--- src/rtl/fixed_point_pkg.sv ---
// rtl/fixed_point_pkg.sv - shared fixed-point widths, range helpers and divider state type
package fixed_point_pkg;

    localparam int FIXED_POINT_LENGTH_DEFAULT   = 16;
    localparam int FIXED_POINT_POSITION_DEFAULT = 10;

    typedef enum logic [1:0] {
        IDLE   = 2'd0,
        DIVIDE = 2'd1,
        FINISH = 2'd2
    } div_state_e;

    // Largest two's-complement value representable in 'width' bits
    function automatic longint fp_max_value(input int width);
        return (longint'(1) <<< (width - 1)) - longint'(1);
    endfunction

    // Most negative two's-complement value representable in 'width' bits
    function automatic longint fp_min_value(input int width);
        return -(longint'(1) <<< (width - 1));
    endfunction

endpackage

--- src/rtl/fixed_point_saturator.sv ---
// rtl/fixed_point_saturator.sv - narrows a wide signed value to OUT_WIDTH bits, clamping or wrapping
module fixed_point_saturator
    import fixed_point_pkg::*;
#(
    parameter int IN_WIDTH  = 27,
    parameter int OUT_WIDTH = 16,
    parameter bit SATURATE  = 1'b1
) (
    input  logic signed [IN_WIDTH-1:0]  value_in,
    output logic        [OUT_WIDTH-1:0] value_out,
    output logic                        overflow_out
);

    localparam logic signed [IN_WIDTH-1:0] MAX_W = IN_WIDTH'(fp_max_value(OUT_WIDTH));
    localparam logic signed [IN_WIDTH-1:0] MIN_W = IN_WIDTH'(fp_min_value(OUT_WIDTH));

    logic above;
    logic below;

    // Range test on the full-width value; the overflow flag is reported whether or not we clamp
    always_comb begin
        above        = value_in > MAX_W;
        below        = value_in < MIN_W;
        overflow_out = above | below;
        value_out    = value_in[OUT_WIDTH-1:0];
        if (SATURATE && above) begin
            value_out = MAX_W[OUT_WIDTH-1:0];
        end else if (SATURATE && below) begin
            value_out = MIN_W[OUT_WIDTH-1:0];
        end
    end

endmodule

--- src/rtl/signed_fixed_point_divider.sv ---
// rtl/signed_fixed_point_divider.sv - restoring signed fixed-point divider; SIGNED_FIXED_POINT_DIVIDER_SATURATION_EN clamps overflow
module signed_fixed_point_divider
    import fixed_point_pkg::*;
#(
    parameter int FIXED_POINT_LENGTH   = FIXED_POINT_LENGTH_DEFAULT,
    parameter int FIXED_POINT_POSITION = FIXED_POINT_POSITION_DEFAULT
) (
    input  logic                          clk_in,
    input  logic                          rst_n_in,
    input  logic                          start_in,
    input  logic [FIXED_POINT_LENGTH-1:0] dividend_in,
    input  logic [FIXED_POINT_LENGTH-1:0] divisor_in,
    output logic                          busy_out,
    output logic                          done_out,
    output logic [FIXED_POINT_LENGTH-1:0] quotient_out,
    output logic                          overflow_out,
    output logic                          div_by_zero_out
);

    localparam int N  = FIXED_POINT_LENGTH;
    localparam int F  = FIXED_POINT_POSITION;
    localparam int W  = N + F;
    localparam int RW = N + 1;
    localparam int CW = $clog2(W);
    localparam logic [CW-1:0] COUNT_INIT = CW'(W - 1);
    localparam logic [N-1:0]  Q_MAX      = N'(fp_max_value(N));
    localparam logic [N-1:0]  Q_MIN      = N'(fp_min_value(N));
`ifdef SIGNED_FIXED_POINT_DIVIDER_SATURATION_EN
    localparam bit SATURATE = 1'b1;
`else
    localparam bit SATURATE = 1'b0;
`endif

    div_state_e state;
    div_state_e state_next;

    logic [N-1:0]        divisor_mag;
    logic [W-1:0]        numerator;
    logic [W-1:0]        quotient_mag;
    logic [N:0]          remainder;
    logic [CW-1:0]       count;
    logic                result_neg;
    logic                dividend_neg;
    logic                zero_divisor;

    logic [N-1:0]        dividend_abs;
    logic [N-1:0]        divisor_abs;
    logic [N+1:0]        rem_shift;
    logic                rem_ge;
    logic signed [W:0]   result_wide;
    logic [N-1:0]        sat_value;
    logic                sat_overflow;

    // Operand magnitudes; the most negative value maps to 2^(N-1), which still fits unsigned
    always_comb begin
        dividend_abs = dividend_in[N-1] ? (~dividend_in) + N'(1) : dividend_in;
        divisor_abs  = divisor_in[N-1]  ? (~divisor_in)  + N'(1) : divisor_in;
    end

    // One restoring step: bring in the next numerator bit and trial-subtract the divisor
    always_comb begin
        rem_shift   = {remainder, numerator[W-1]};
        rem_ge      = rem_shift >= {2'b00, divisor_mag};
        result_wide = result_neg ? -$signed({1'b0, quotient_mag}) : $signed({1'b0, quotient_mag});
    end

    fixed_point_saturator #(
        .IN_WIDTH  (W + 1),
        .OUT_WIDTH (N),
        .SATURATE  (SATURATE)
    ) u_saturator (
        .value_in     (result_wide),
        .value_out    (sat_value),
        .overflow_out (sat_overflow)
    );

    // State register
    always_ff @(posedge clk_in or negedge rst_n_in) begin
        if (!rst_n_in) begin
            state <= IDLE;
        end else begin
            state <= state_next;
        end
    end

    // Next state: accept in IDLE, fixed N+F iterations in DIVIDE, single FINISH cycle
    always_comb begin
        state_next = state;
        case (state)
            IDLE:    if (start_in) state_next = DIVIDE;
            DIVIDE:  if (count == '0) state_next = FINISH;
            FINISH:  state_next = IDLE;
            default: state_next = IDLE;
        endcase
    end

    // Operand capture, iteration datapath and registered result outputs
    always_ff @(posedge clk_in or negedge rst_n_in) begin
        if (!rst_n_in) begin
            divisor_mag     <= '0;
            numerator       <= '0;
            quotient_mag    <= '0;
            remainder       <= '0;
            count           <= '0;
            result_neg      <= 1'b0;
            dividend_neg    <= 1'b0;
            zero_divisor    <= 1'b0;
            busy_out        <= 1'b0;
            done_out        <= 1'b0;
            quotient_out    <= '0;
            overflow_out    <= 1'b0;
            div_by_zero_out <= 1'b0;
        end else begin
            done_out <= 1'b0;
            case (state)
                IDLE: begin
                    if (start_in) begin
                        divisor_mag  <= divisor_abs;
                        numerator    <= {dividend_abs, {F{1'b0}}};
                        quotient_mag <= '0;
                        remainder    <= '0;
                        count        <= COUNT_INIT;
                        result_neg   <= dividend_in[N-1] ^ divisor_in[N-1];
                        dividend_neg <= dividend_in[N-1];
                        zero_divisor <= (divisor_in == '0);
                        busy_out     <= 1'b1;
                    end
                end
                DIVIDE: begin
                    numerator    <= {numerator[W-2:0], 1'b0};
                    remainder    <= rem_ge ? RW'(rem_shift - {2'b00, divisor_mag}) : rem_shift[N:0];
                    quotient_mag <= {quotient_mag[W-2:0], rem_ge};
                    if (count != '0) begin
                        count <= count - CW'(1);
                    end
                end
                FINISH: begin
                    busy_out <= 1'b0;
                    done_out <= 1'b1;
                    if (zero_divisor) begin
                        // Divide by zero keeps the fixed latency and reports a signed full-scale value
                        quotient_out    <= dividend_neg ? Q_MIN : Q_MAX;
                        overflow_out    <= 1'b0;
                        div_by_zero_out <= 1'b1;
                    end else begin
                        quotient_out    <= sat_value;
                        overflow_out    <= sat_overflow;
                        div_by_zero_out <= 1'b0;
                    end
                end
                default: ;
            endcase
        end
    end

endmodule
--- config.mk ---
export PLATFORM = ihp-sg13g2
export DESIGN_NAME = signed_fixed_point_divider
export DESIGN_NICKNAME = d
export VERILOG_FILES = /design/src/rtl/fixed_point_pkg.sv /design/src/rtl/fixed_point_saturator.sv /design/src/rtl/signed_fixed_point_divider.sv
export SDC_FILE = /design/constraint.sdc
export NUM_CORES = 1
export LEC_CHECK = 0
export ABC_AREA = 1
export BUFFER_PORTS_ARGS = -buffer_cell sg13g2_buf_4
export CAP_MARGIN = 10
export CORE_ASPECT_RATIO = 0.5
export CORE_UTILIZATION = 35
export DETAILED_ROUTE_END_ITERATION = 7
export GPL_TIMING_DRIVEN = 0
export MAX_ROUTING_LAYER = Metal4
export PLACE_DENSITY_LB_ADDON = 0.3
export SETUP_SLACK_MARGIN = 0.15
export SLEW_MARGIN = 20
export SYNTH_ARGS = -nofsm -noshare
export SYNTH_HDL_FRONTEND = slang
export SYNTH_HIERARCHICAL = 1
export SYNTH_SLANG_ARGS = --single-unit
--- constraint.sdc ---
create_clock -name clk_in -period 2.52 [get_ports clk_in]
set_clock_uncertainty 0.05 [all_clocks]
set_input_delay 0.252 -clock clk_in [delete_from_list [all_inputs] [get_ports clk_in]]
set_output_delay 0.252 -clock clk_in [all_outputs]
set_load 0.01 [all_outputs]
-- Word level (Yosys, flattened, before mapping)
Index checks and enable logic that the tools add are counted.
- logic and storage cells: 65
- register bits after elaboration: 115
- bits of input ports: 35
- $add $sub $neg: 5
- multiplexer cells: 23
- eq/ne operators: 5
- reductions and logical operators: 11
- bitwise logic cells: 4
- magnitude comparators: 3
- operators with widths (operator ; count):
    case mux 26 bit (2 select lines) ; 2
    two-way mux 16 bit ; 4
    two-way mux 26 bit ; 2
    two-way mux 17 bit ; 2
    case mux 17 bit (2 select lines) ; 1
    adder 16 x 1 -> 16 bit, second input constant ; 2
    inverter 16 bit ; 2
    > comparator 27 x 16 -> 1 bit, second input constant ; 1
    < comparator 27 x 16 -> 1 bit, second input constant ; 1
    two-way mux 27 bit ; 1
    negator 26 -> 27 bit ; 1
    greater-or-equal comparator 18 x 16 -> 1 bit ; 1
    subtractor 17 x 16 -> 17 bit ; 1
    logical NOT 16 bit ; 1
    two-way mux 5 bit ; 2
    case mux 5 bit (2 select lines) ; 1
    AND reduction 2 bit ; 4
    != test 2 bit, second input constant ; 3
    logical NOT 5 bit ; 1
    nonzero test 5 bit ; 1
    subtractor 5 x 1 -> 5 bit, second input constant ; 1
    two-way mux 1 bit ; 4
    two-way mux 2 bit ; 2
    case mux 2 bit (2 select lines) ; 1
    other kinds (8) ; 9

-- Depth between registers and ports, before layout
Gate-level depths: netlist of run 1.
- depth after elaboration: 5
- depth in mapped cells: 29
- mapped depth without buffers: 29

-- Modules after synthesis
The synthesis of run 1 kept the hierarchy.
- modules (own cells, without submodules) (module ; cells an instance ; times used ; sequential area each (sq um) ; area an instance (sq um)):
    signed_fixed_point_divider ; 755 ; 1 ; 5143.8 ; 10833.6
    fixed_point_saturator ; 38 ; 1 ; 0.0 ; 319.3

-- Worst setup path after synthesis of run 1
OpenSTA, ideal clock, no wires.
- path type: register to register
- start point: reg quotient_mag[0]
- end point: reg overflow_out
- slack: 160 ps
- path buffers: 0
- data arrival time: 2186 ps
- cell stages (with the launch flop): 30
- library setup time: 124 ps
- cell sequence: dfrbpq_1 -> inv_8 -> nand3_1 -> nand2b_2 -> nor2_2 -> nand2_2 -> nor2_2 -> nand3_1 -> nor2_2 -> nand2_2 -> nor2_2 -> nand2_2 -> nor3_2 -> nand3_1 -> nor2_2 -> nand2_2 -> nor2_2 -> nand2_2 -> nor2_2 -> nand3_1 -> nor2_2 -> nor2_2 -> xnor2_1 -> nand2_2 -> nor2_2 -> nand2_1 -> nor2b_1 -> nor2_1 -> nand2_1 -> o21ai_1
- cells in the longest elaborated chain, start to end: 5
- ends and longest elaborated chain (item ; line ; source):
    start, declared ; signed_fixed_point_divider.sv:39 ; logic [W-1:0] quotient_mag;
    start signal, assigned ; signed_fixed_point_divider.sv:132 ; quotient_mag <= {quotient_mag[W-2:0], rem_ge};
    negator 26 -> 27 bit (*) ; signed_fixed_point_divider.sv:64 ; result_wide = result_neg ? -$signed({1'b0, quotient_mag}) : $signed({1'b0, quotient_mag});
    two-way mux 27 bit (*) ; signed_fixed_point_divider.sv:64 ;
    via result_wide[25] ; signed_fixed_point_divider.sv:50 ; logic signed [W:0] result_wide;
    > comparator 27 x 16 -> 1 bit or < comparator 27 x 16 -> 1 bit (tied branches) ; fixed_point_saturator.sv:22, fixed_point_saturator.sv:23 ;
    OR 1 bit (*) ; fixed_point_saturator.sv:24 ; overflow_out = above | below;
    via sat_overflow ; signed_fixed_point_divider.sv:52 ; logic sat_overflow;
    two-way mux 1 bit (*) ; signed_fixed_point_divider.sv:140 ; if (zero_divisor) begin
    end signal, assigned ; signed_fixed_point_divider.sv:147 ; overflow_out <= sat_overflow;
    end, declared ; signed_fixed_point_divider.sv:16 ; output logic overflow_out,
Mark *: on every way through the listed nets, which the timed path passes. The rest lies on a longest branch.
A chain may end at the register's enable or synchronous reset.

-- Worst setup path after layout of run 1
- start point: reg quotient_mag[1]
- end point: reg quotient_out[9]
- cells in the longest elaborated chain, start to end: 3
- ends and longest elaborated chain (item ; line ; source):
    negator 26 -> 27 bit ; signed_fixed_point_divider.sv:64 ;
    two-way mux 27 bit ; signed_fixed_point_divider.sv:64 ;
    via result_wide[9] ; signed_fixed_point_divider.sv:50 ;
    two-way mux 16 bit ; signed_fixed_point_divider.sv:140 ;
    end signal, assigned ; signed_fixed_point_divider.sv:142 ; quotient_out <= dividend_neg ? Q_MIN : Q_MAX;
    end signal, assigned ; signed_fixed_point_divider.sv:146 ; quotient_out <= sat_value;
    end, declared ; signed_fixed_point_divider.sv:15 ; output logic [FIXED_POINT_LENGTH-1:0] quotient_out,
The timed path passes the listed nets, and every way through them passes these cells.

==> results of run 1 <==
[cells by family after synthesis]
kind of cell | count (synthesis) | synth area share [%]
simple gates | 282 | 20.34
compound gates | 194 | 15.96
buf+inv | 143 | 8.606
flops | 105 | 46.12
xor+xnor | 69 | 8.980
[final cells by class]
| cell class | instances | share of cell area, % |
|---|---|---|
| Buffer | 52 | 3.094 |
| Clock buffer | 17 | 5.325 |
| Clock inverter | 7 | 0.2708 |
| Inverter | 91 | 4.048 |
| Multi-Input combinational cell | 545 | 36.28 |
| Sequential cell | 105 | 36.64 |
| Timing Repair Buffer | 210 | 14.34 |
[worst max-delay path by stage]
stage / from / end / depth (start not counted)
2_1_floorplan: quotient_mag[0] / overflow_out / 29
3_3_place_gp: quotient_mag[0] / overflow_out / 29
3_5_place_dp: quotient_mag[0] / overflow_out / 29
4_1_cts: quotient_mag[0] / quotient_out[10] / 37
5_1_grt: quotient_mag[1] / quotient_out[9] / 38
6_report: quotient_mag[1] / quotient_out[9] / 38
[state kept, by name (all words and copies together), names as in the netlist]
name and count:
state 2, done_out 1, div_by_zero_out 1, busy_out 1, count 5, remainder 17
overflow_out 1, divisor_mag 16, quotient_out 16, quotient_mag 26, result_neg 1, dividend_neg 1
zero_divisor 1, numerator 16
[placed cells by master, fill, tap and decap left out, types with 2 or more instances in the layout]
cell type	netlist	layout
buf_1	48	176
nand2_2	9	20
inv_4	1	2
inv_1	84	88
buf_8	1	3
xnor2_1	57	57
dfrbpq_1	105	98
nor2_2	14	17
xor2_1	12	12
nor3_2	2	2
nand3_1	19	19
and2_1	3	3
a21o_1	3	3
nor2_1	65	62
o21ai_1	111	111
buf_4	0	54
nand2_1	135	124
dfrbpq_2	0	7
nand3b_1	2	2
a21oi_1	75	74
inv_2	3	5
a22oi_1	5	5
nor2b_1	5	5
inv_8	2	2
or2_1	3	3
nand2b_1	17	17
buf_2	3	28
buf_16	0	18
nor3_1	6	6
[layer usage]
| metal | part of all wire [%] | track usage (%) | vias to the layer above |
|---|---|---|---|
| Metal3 | 43 | 11.02 | 126 |
| Metal2 | 54 | 17.50 | 2553 |
| Metal4 | 3.2 | 0 | 0 |
| Metal1 | - | - | 3056 |
| Metal5 | 0 | - | - |
[timing repair]
action                                 4_1_cts  5_1_grt
gates resized for setup                     11       49
hold buffers                                 0        0
setup endpoints to repair                   15       21
endpoints found under the hold margin        0        0
pin swaps                                   13       19
setup buffers                               87       21
[power by group through the flow]
stage / clock network, W / registers, W / logic [W]
finish: 0.00147 / 0.00367 / 0.00329
global route: 0.00156 / 0.00373 / 0.00370
CTS: 0.00149 / 0.00366 / 0.00307
detailed placement: 0 / 0.00367 / 0.00298
global placement: 0 / 0.00366 / 0.00282
floorplan: 0 / 0.00362 / 0.00216
[Yosys cell counts (5+ instances only)]
master,instances
o21ai_1,111
nor2_2,14
dfrbpq_1,105
xor2_1,12
xnor2_1,57
buf_1,48
nand2_2,9
inv_1,84
nor3_1,6
nor2_1,65
a21oi_1,75
nand2b_1,17
nand2_1,135
nor2b_1,5
nand3_1,19
a22oi_1,5
[critical path, delay by kind of cell (launching register included)]
family	cells	cell delay (ns)
AND/OR/NAND/NOR	7	0.61
buffers and inverters	29	1.86
AO/OA/AOI/OAI	1	0.07
XOR/XNOR	1	0.08
flip-flops	1	0.21
[per-stage QoR]
stage	power [W]	TNS, ns	util, %	hold slack [ns]
after floorplan	0.005777	0	-	0.2179
after global placement	0.006480	-0.1420	37.93	0.2286
after detailed placement	0.006651	-0.1908	39.06	0.2334
after CTS	0.008215	-0.5446	43.68	0.09588
after global routing	0.008990	-2.443	44.77	0.1038
final	0.008423	-1.569	44.77	0.1177
==> run_results.csv, run 1 <==
group,metric,value,unit
run_status,run_status,"finished, violations left",
run_status,violations,"fanout limit, setup timing",
power,powerDensity,598.6,nW/um2
clock_network,clock_path_buffers,2,
logic_synthesis,syn-num-nets,828,
worst_setup_path,crit_top_cell,"buf_1",
worst_setup_path,end_kind,"flip-flop",
finish,antenna_cells,0,
sta,rsz0062_at_grt,"yes",
clock_network,clkSinkCount,105,
logic_synthesis,synth_seq_area_share,46.12,%
worst_setup_path,ff2ff_path_depth,38,
placement,placedCellCount,895,
sta,final_max_slew_viol_count,0,
worst_setup_path,critPathLaunchType,"flip-flop",
grt,grt_pass1_vias,5871,
floorplan,die_width,287.5,um
power,internal-power,0.005764,W
hold_path,hp-start,"dividend_in[0]",
floorplan,coreArea,31430,um2
power,p_comb_share,39.0,%
clock_network,cts_tree,"built",
placement,io_buffers,53,
grt,antenna_found_initial,0,
finish,multi_input_area,5106,um2
finish,area_growth,26.18,%
logic_synthesis,ys_ff_latch,105,
power,vdd_drop_max,26.74,mV
grt,grt_pass1_wl,38170,um
worst_setup_path,max_stage_delay,0.21,ns
hold_path,hold_depth,3,
floorplan,rows,33,
logic_synthesis,syn_area_per_cell,14.06,um2
routing,ant_nets,0,
power,power.share.clock,17.5,%
hold_path,whs_endpoint,"numerator[10]",
logic_synthesis,synth-main-ff-cell,"dfrbpq_1",
grt,grt_overflow_total,0,
routing,metal4_length,782,um
worst_setup_path,cp_slowest_cell,"dfrbpq_2",
finish,fillers,1949,
floorplan,nWellTaps,0,
power,swShare,31.56,%
placement,placedInstanceArea,12280,um2
routing,drc,0,
clock_network,cts-root-buf,"buf_8",
sta,drv_fanout,1,
worst_setup_path,r2r_slack,-0.50,ns
hold_path,hp-class,"input port to flip-flop",
floorplan,start_util,35.48,%
sta,min_period,3.021,ns
logic_synthesis,synthDistinctLibCells,29,
power,p_leak,1160,nW
routing,routed_via_density,5.584,
clock_network,cts_buffers,17,
power,seq_power_share,43.5,%
finish,nets,1057,
worst_setup_path,crit_arrival,3.15,ns
routing,first_pass_iters,4,
clock_network,clock_latency,0.29,ns
logic_synthesis,yosys.area.top_type_share,46.12,%
floorplan,die_h,161.2,um
finish,design_area,14070,um2
sta,worst_pin_slew,0.3457,ns
logic_synthesis,syn-cell-area,11150,um2
floorplan,die_area,46340,um2
placement,dpl.hpwl,17380,um
sta,fmax,0.3310,GHz
finish,seq_area,5157,um2
worst_setup_path,r2r_start,"quotient_mag[1]",
routing,wl_per_cell,23.79,um
placement,gp_congestion,0.5810,
routing,drtIter0Drc,298,
sta,report.final.setup_viol,4,
worst_setup_path,timing.rr.end,"quotient_out[9]",
sta,final.setup.worst_slack,-0.5013,ns
logic_synthesis,ys_top_cells_by_area,"dfrbpq_1 46%, o21ai_1 9.0%, nand2_1 8.8%, xnor2_1 7.4%, a21oi_1 6.1%",
routing,wl_metal3,10450,um
routing,routed_wl,24430,um
clock_network,htreeDepth,4,
placement,dp_slack,-0.1908,ns
power,switchingPower,0.002658,W
logic_synthesis,yosys_warnings,4,
routing,wl_metal2,13200,um
floorplan,ios,55,
worst_setup_path,crit_fanout,2,
sta,hold_violations,0,
finish,drive_above_1_share,15.68,%
worst_setup_path,path_class,"flip-flop to flip-flop",
job,maxCapViolations,0,
finish,layout.cells.non_filler,1027,
logic_synthesis,syn_inst,793,
logic_synthesis,synth_area_leader_cell,"dfrbpq_1",
grt,grt_start_max_net_pins,17,
grt,grtUsageTotal,9.625,%
worst_setup_path,required,2.65,ns
sta,relSlewSlack,86.21,%
clock_network,path_clk_slew,0.03,ns
sta,finalCritPeriodShare,119.9,%
routing,vias,5735,
Note: power is estimated with default switching activity, not from simulation.
==> inputs of run 2 (changes only) <==
--- a/config.mk
+++ b/config.mk
@@ -9,7 +9,7 @@
 export BUFFER_PORTS_ARGS = -buffer_cell sg13g2_buf_4
 export CAP_MARGIN = 10
 export CORE_ASPECT_RATIO = 0.5
-export CORE_UTILIZATION = 35
+export CORE_UTILIZATION = 50
 export DETAILED_ROUTE_END_ITERATION = 7
 export GPL_TIMING_DRIVEN = 0
 export MAX_ROUTING_LAYER = Metal4
==> constraint.sdc (replaced) <==
create_clock -name clk_in -period 3.5 [get_ports clk_in]
set_clock_uncertainty 0.05 [all_clocks]
set_input_delay 0.35 -clock clk_in [delete_from_list [all_inputs] [get_ports clk_in]]
set_output_delay 0.35 -clock clk_in [all_outputs]
set_load 0.01 [all_outputs]
==> run_results.csv, run 2 (same netlist as run 1, synthesis figures left out) <==
group,metric,value,unit
grt,use_metal4,0,%
worst_setup_path,critPathLaunchType,"flip-flop",
grt,grtUsagemetal2,20.16,%
finish,drive_above_1_share,11.66,%
routing,vias,5314,
worst_setup_path,cp_slowest_cell,"dfrbpq_1",
grt,grt_pass1_wl,33490,um
grt,use_metal3,13.56,%
routing,wl_per_cell,22.57,um
hold_path,hold_depth,3,
hold_path,hp-start,"divisor_in[0]",
finish,top_register,"quotient_mag",
run_status,violations,"fanout limit",
grt,grt_overflow_total,0,
power,vdd_drop_max,11.74,mV
worst_setup_path,crit_arrival,2.90,ns
hold_path,hp-class,"input port to flip-flop",
sta,rsz0062_at_grt,"no",
routing,drtIter0Drc,282,
floorplan,die_width,246.2,um
clock_network,clkSinkCount,105,
floorplan,die_area,34620,um2
placement,dpl.hpwl,16310,um
power,p_leak,608.9,nW
sta,final.setup.worst_slack,0.7268,ns
grt,grtUsageTotal,11.47,%
routing,ant_nets,0,
routing,routed_via_density,5.789,
run_status,run_status,"finished, violations left",
worst_setup_path,max_stage_delay,0.23,ns
finish,layout.cells.non_filler,918,
floorplan,nWellTaps,0,
power,powerDensity,445.6,nW/um2
sta,worst_pin_slew,0.3657,ns
worst_setup_path,path_class,"flip-flop to flip-flop",
worst_setup_path,required,3.62,ns
finish,nets,948,
clock_network,htreeDepth,4,
clock_network,ctsResizeCount,0,
worst_setup_path,ff2ff_path_depth,29,
finish,area_growth,17.08,%
grt,grt_start_max_net_pins,17,
finish,final_common_cell,"nand2_1",
worst_setup_path,r2r_start,"quotient_mag[0]",
clock_network,clock_latency,0.30,ns
sta,drv_fanout,1,
floorplan,rows,27,
clock_network,clock_path_buffers,2,
floorplan,die_h,140.6,um
worst_setup_path,end_kind,"flip-flop",
placement,placedCellCount,894,
sta,final_max_slew_viol_count,0,
routing,first_pass_iters,5,
clock_network,cts_tree,"built",
grt,antenna_found_initial,0,
clock_network,cts_hold_buf,0,
sta,finalCritPeriodShare,79.24,%
finish,reg_top3,"quotient_mag (26), remainder (17)",
floorplan,start_util,51.86,%
grt,grt_pass1_vias,5518,
worst_setup_path,crit_top_cell,"nor2_2",
finish,antenna_cells,0,
sta,fmax,0.3606,GHz
power,power,0.005818,W
floorplan,coreArea,21510,um2
finish,most-common-layout-cells,"135 x nand2_1, 111 x o21ai_1, 105 x dfrbpq_1, 96 x buf_1, 91 x inv_1",
clock_network,cts-root-buf,"buf_8",
sta,hold_violations,0,
finish,largest_reg_flops,26,
sta,setup_tns,0,ns
placement,io_buffers,53,
clock_network,postCtsSetupBuffers,0,
routing,routed_wl,20720,um
routing,drc,0,
grt,busiest_layer,"Metal2",
floorplan,ios,55,
placement,gp_congestion,0.6313,
placement,dp_slack,0.7864,ns
sta,min_period,2.773,ns
clock_network,path_clk_slew,0.03,ns
sta,report.final.setup_viol,0,
sta,relSlewSlack,85.42,%
worst_setup_path,startpoint,"quotient_mag[0]",
worst_setup_path,crit_fanout,5,
job,maxCapViolations,0,
clock_network,cts_buffers,17,
run 2: layout make-up:
class	instances	area (um2)
Clock buffer	17	749.3
Buffer	52	399.2
Clock inverter	7	38.10
Multi-Input combinational cell	545	5049
Timing Repair Buffer	101	1118
Fill cell	1150	8448
Sequential cell	105	5144
Inverter	91	560.7
run 2: per-layer routing:
metal   wire [um]  part of all wire, %  up-vias
Metal3       9521                   46       70
Metal1          -                    -     2842
Metal5          0                    0        -
Metal4        348                  1.7        0
Metal2      10850                   52     2402
run 2: critical path, delay by kind of cell, from the launching register on:
family                 cells  cell delay (ns)
XOR/XNOR                   1             0.13
buffers and inverters      1             0.04
AND/OR/NAND/NOR           26             2.14
AO/OA/AOI/OAI              1             0.05
flip-flops                 1             0.23
run 2: final timing paths:
kind,end,slack (ns)
setup / recovery,overflow_out,0.73
setup reg to reg,overflow_out,0.73
min in group asynchronous,remainder[6],0.40
hold / removal,divisor_mag[0],0.19
hold reg to reg,remainder[16],0.24
max in group asynchronous,quotient_mag[22],2.49
run 2: metrics by stage:
stage | cell area, um2 | utilization (%) | hold WS, ns
after floorplan | 11150 | - | 0.2179
after global placement | 11920 | 55.44 | 0.2272
after detailed placement | 12270 | 57.06 | 0.2360
after CTS | 13060 | 60.72 | 0.1784
after global routing | 13060 | 60.72 | 0.1798
final | 13060 | 60.72 | 0.1948
run 2: report_power, final:
part	internal (W)	switching, W
logic	0.000926	0.00122
clock network	0.000690	0.000351
registers	0.00240	0.000231
total	0.00402	0.00180
==> inputs of run 3 (changes only) <==
==> constraint.sdc (replaced) <==
create_clock -name clk_in -period 2.73 [get_ports clk_in]
set_clock_uncertainty 0.05 [all_clocks]
set_input_delay 0.273 -clock clk_in [delete_from_list [all_inputs] [get_ports clk_in]]
set_output_delay 0.273 -clock clk_in [all_outputs]
set_load 0.01 [all_outputs]
==> run_results.csv, run 3 (same netlist as run 1, synthesis figures left out) <==
group,metric,value,unit
placement,gp_congestion,0.6313,
routing,first_pass_iters,4,
routing,vias,5958,
sta,report.final.setup_viol,4,
worst_setup_path,crit_fanout,2,
floorplan,die_h,140.6,um
sta,final_max_slew_viol_count,0,
sta,finalCritPeriodShare,109.3,%
grt,antenna_found_initial,0,
floorplan,die_area,34620,um2
routing,metal4_length,1306,um
finish,area_growth,24.47,%
routing,wl_metal3,10160,um
power,powerDensity,550.5,nW/um2
routing,routed_wl,23500,um
run_status,violations,"fanout limit, setup timing",
worst_setup_path,max_stage_delay,0.21,ns
routing,drc,0,
clock_network,cts_tree,"built",
routing,ant_nets,0,
clock_network,path_clk_slew,0.03,ns
clock_network,clock_path_buffers,2,
sta,relSlewSlack,85.59,%
worst_setup_path,cp_slowest_cell,"dfrbpq_2",
clock_network,clkSinkCount,105,
sta,worst_pin_slew,0.3614,ns
floorplan,rows,27,
routing,drtIter0Drc,452,
finish,final_common_cell,"buf_1",
worst_setup_path,r2r_slack,-0.26,ns
worst_setup_path,required,2.85,ns
run_status,run_status,"finished, violations left",
sta,hold_violations,0,
floorplan,ios,55,
power,vdd_drop_max,15.04,mV
floorplan,nWellTaps,0,
sta,fmax,0.3350,GHz
placement,dp_slack,0.01642,ns
sta,whs,0.1188,ns
grt,grt_start_max_net_pins,17,
clock_network,clock_latency,0.30,ns
placement,dpl.hpwl,16310,um
worst_setup_path,timing.rr.end,"quotient_out[6]",
worst_setup_path,crit_top_cell,"buf_1",
floorplan,die_width,246.2,um
worst_setup_path,critPathLaunchType,"flip-flop",
grt,grt_overflow_total,0,
finish,largest_reg_flops,26,
sta,final.setup.worst_slack,-0.2553,ns
sta,drv_fanout,1,
grt,grt_pass1_wl,35840,um
grt,grt_pass1_vias,5799,
routing,routed_via_density,5.830,
finish,antenna_cells,0,
placement,placedCellCount,894,
sta,min_period,2.985,ns
routing,wl_metal2,12040,um
floorplan,coreArea,21510,um2
worst_setup_path,worstSetupEndpoint,"quotient_out[6]",
finish,drive_above_1_share,13.21,%
finish,nets,1052,
finish,layout.cells.non_filler,1022,
clock_network,cts_buffers,17,
power,power,0.007642,W
worst_setup_path,crit_arrival,3.11,ns
floorplan,start_util,51.86,%
finish,reg_top3,"quotient_mag (26), remainder (17)",
finish,most-common-layout-cells,"183 x buf_1, 130 x nand2_1, 111 x o21ai_1, 102 x dfrbpq_1, 90 x inv_1",
clock_network,cts-root-buf,"buf_8",
clock_network,cts_hold_buf,0,
worst_setup_path,ff2ff_path_depth,37,
worst_setup_path,r2r_start,"quotient_mag[0]",
finish,fin_util,64.55,%
finish,top_register,"quotient_mag",
placement,io_buffers,53,
power,p_leak,570.1,nW
sta,rsz0062_at_grt,"yes",
worst_setup_path,end_kind,"flip-flop",
clock_network,htreeDepth,4,
worst_setup_path,path_class,"flip-flop to flip-flop",
routing,wl_per_cell,23.00,um
worst_setup_path,startpoint,"quotient_mag[0]",
hold_path,hp-class,"input port to flip-flop",
job,maxCapViolations,0,
grt,grtUsageTotal,12.32,%
## run 3: worst min path at each step
stage | depth (start not counted) | slack (ns) | start | end
CTS | 3 | 0.10 | divisor_in[0] | divisor_mag[0]
global route | 3 | 0.10 | divisor_in[0] | divisor_mag[0]
floorplan | 2 | 0.22 | quotient_mag[16] | quotient_mag[16]
finish | 3 | 0.12 | divisor_in[0] | divisor_mag[0]
global placement | 2 | 0.23 | remainder[16] | remainder[16]
detailed placement | 2 | 0.24 | count[1] | count[1]
## run 3: routing by layer
metal,GRT usage (%),part of all wire (%)
Metal4,0.1563,5.6
Metal5,-,0
Metal2,22.43,51
Metal3,13.85,43
## run 3: metrics by stage
stage / setup TNS [ns] / cell area [um2]
floorplan: 0 / 11150
global placement: 0 / 11920
detailed placement: 0 / 12270
CTS: 0 / 13600
global route: -1.603 / 13880
finish: -0.8726 / 13880
## run 3: critical path: cells and delay by family (launching register included)
kind | cells | cell delay (ns)
AOI/OAI and AO/OA | 1 | 0.08
xor gates and xnor gates | 1 | 0.09
buffers and inverters | 30 | 2.01
DFF | 1 | 0.21
and+or+nand+nor | 5 | 0.41
## run 3: final cells by class
cell class                      instances  area, um2
Sequential cell                       105       5149
Inverter                               91      562.5
Buffer                                 52      399.2
Clock buffer                           17      749.3
Timing Repair Buffer                  205       1909
Fill cell                            1081       7624
Multi-Input combinational cell        545       5075
Clock inverter                          7      38.10
## run 3: repair_timing
item | in CTS | in global routing
pin swaps | 13 | 17
endpoints found under the setup margin | 1 | 17
resized for setup | 4 | 25
setup buffers | 73 | 31
## run 3: power by group
group | internal, W | switching, W
Combinational | 0.00126 | 0.00166
Clock | 0.000885 | 0.000456
Sequential | 0.00308 | 0.000303
Total | 0.00523 | 0.00241
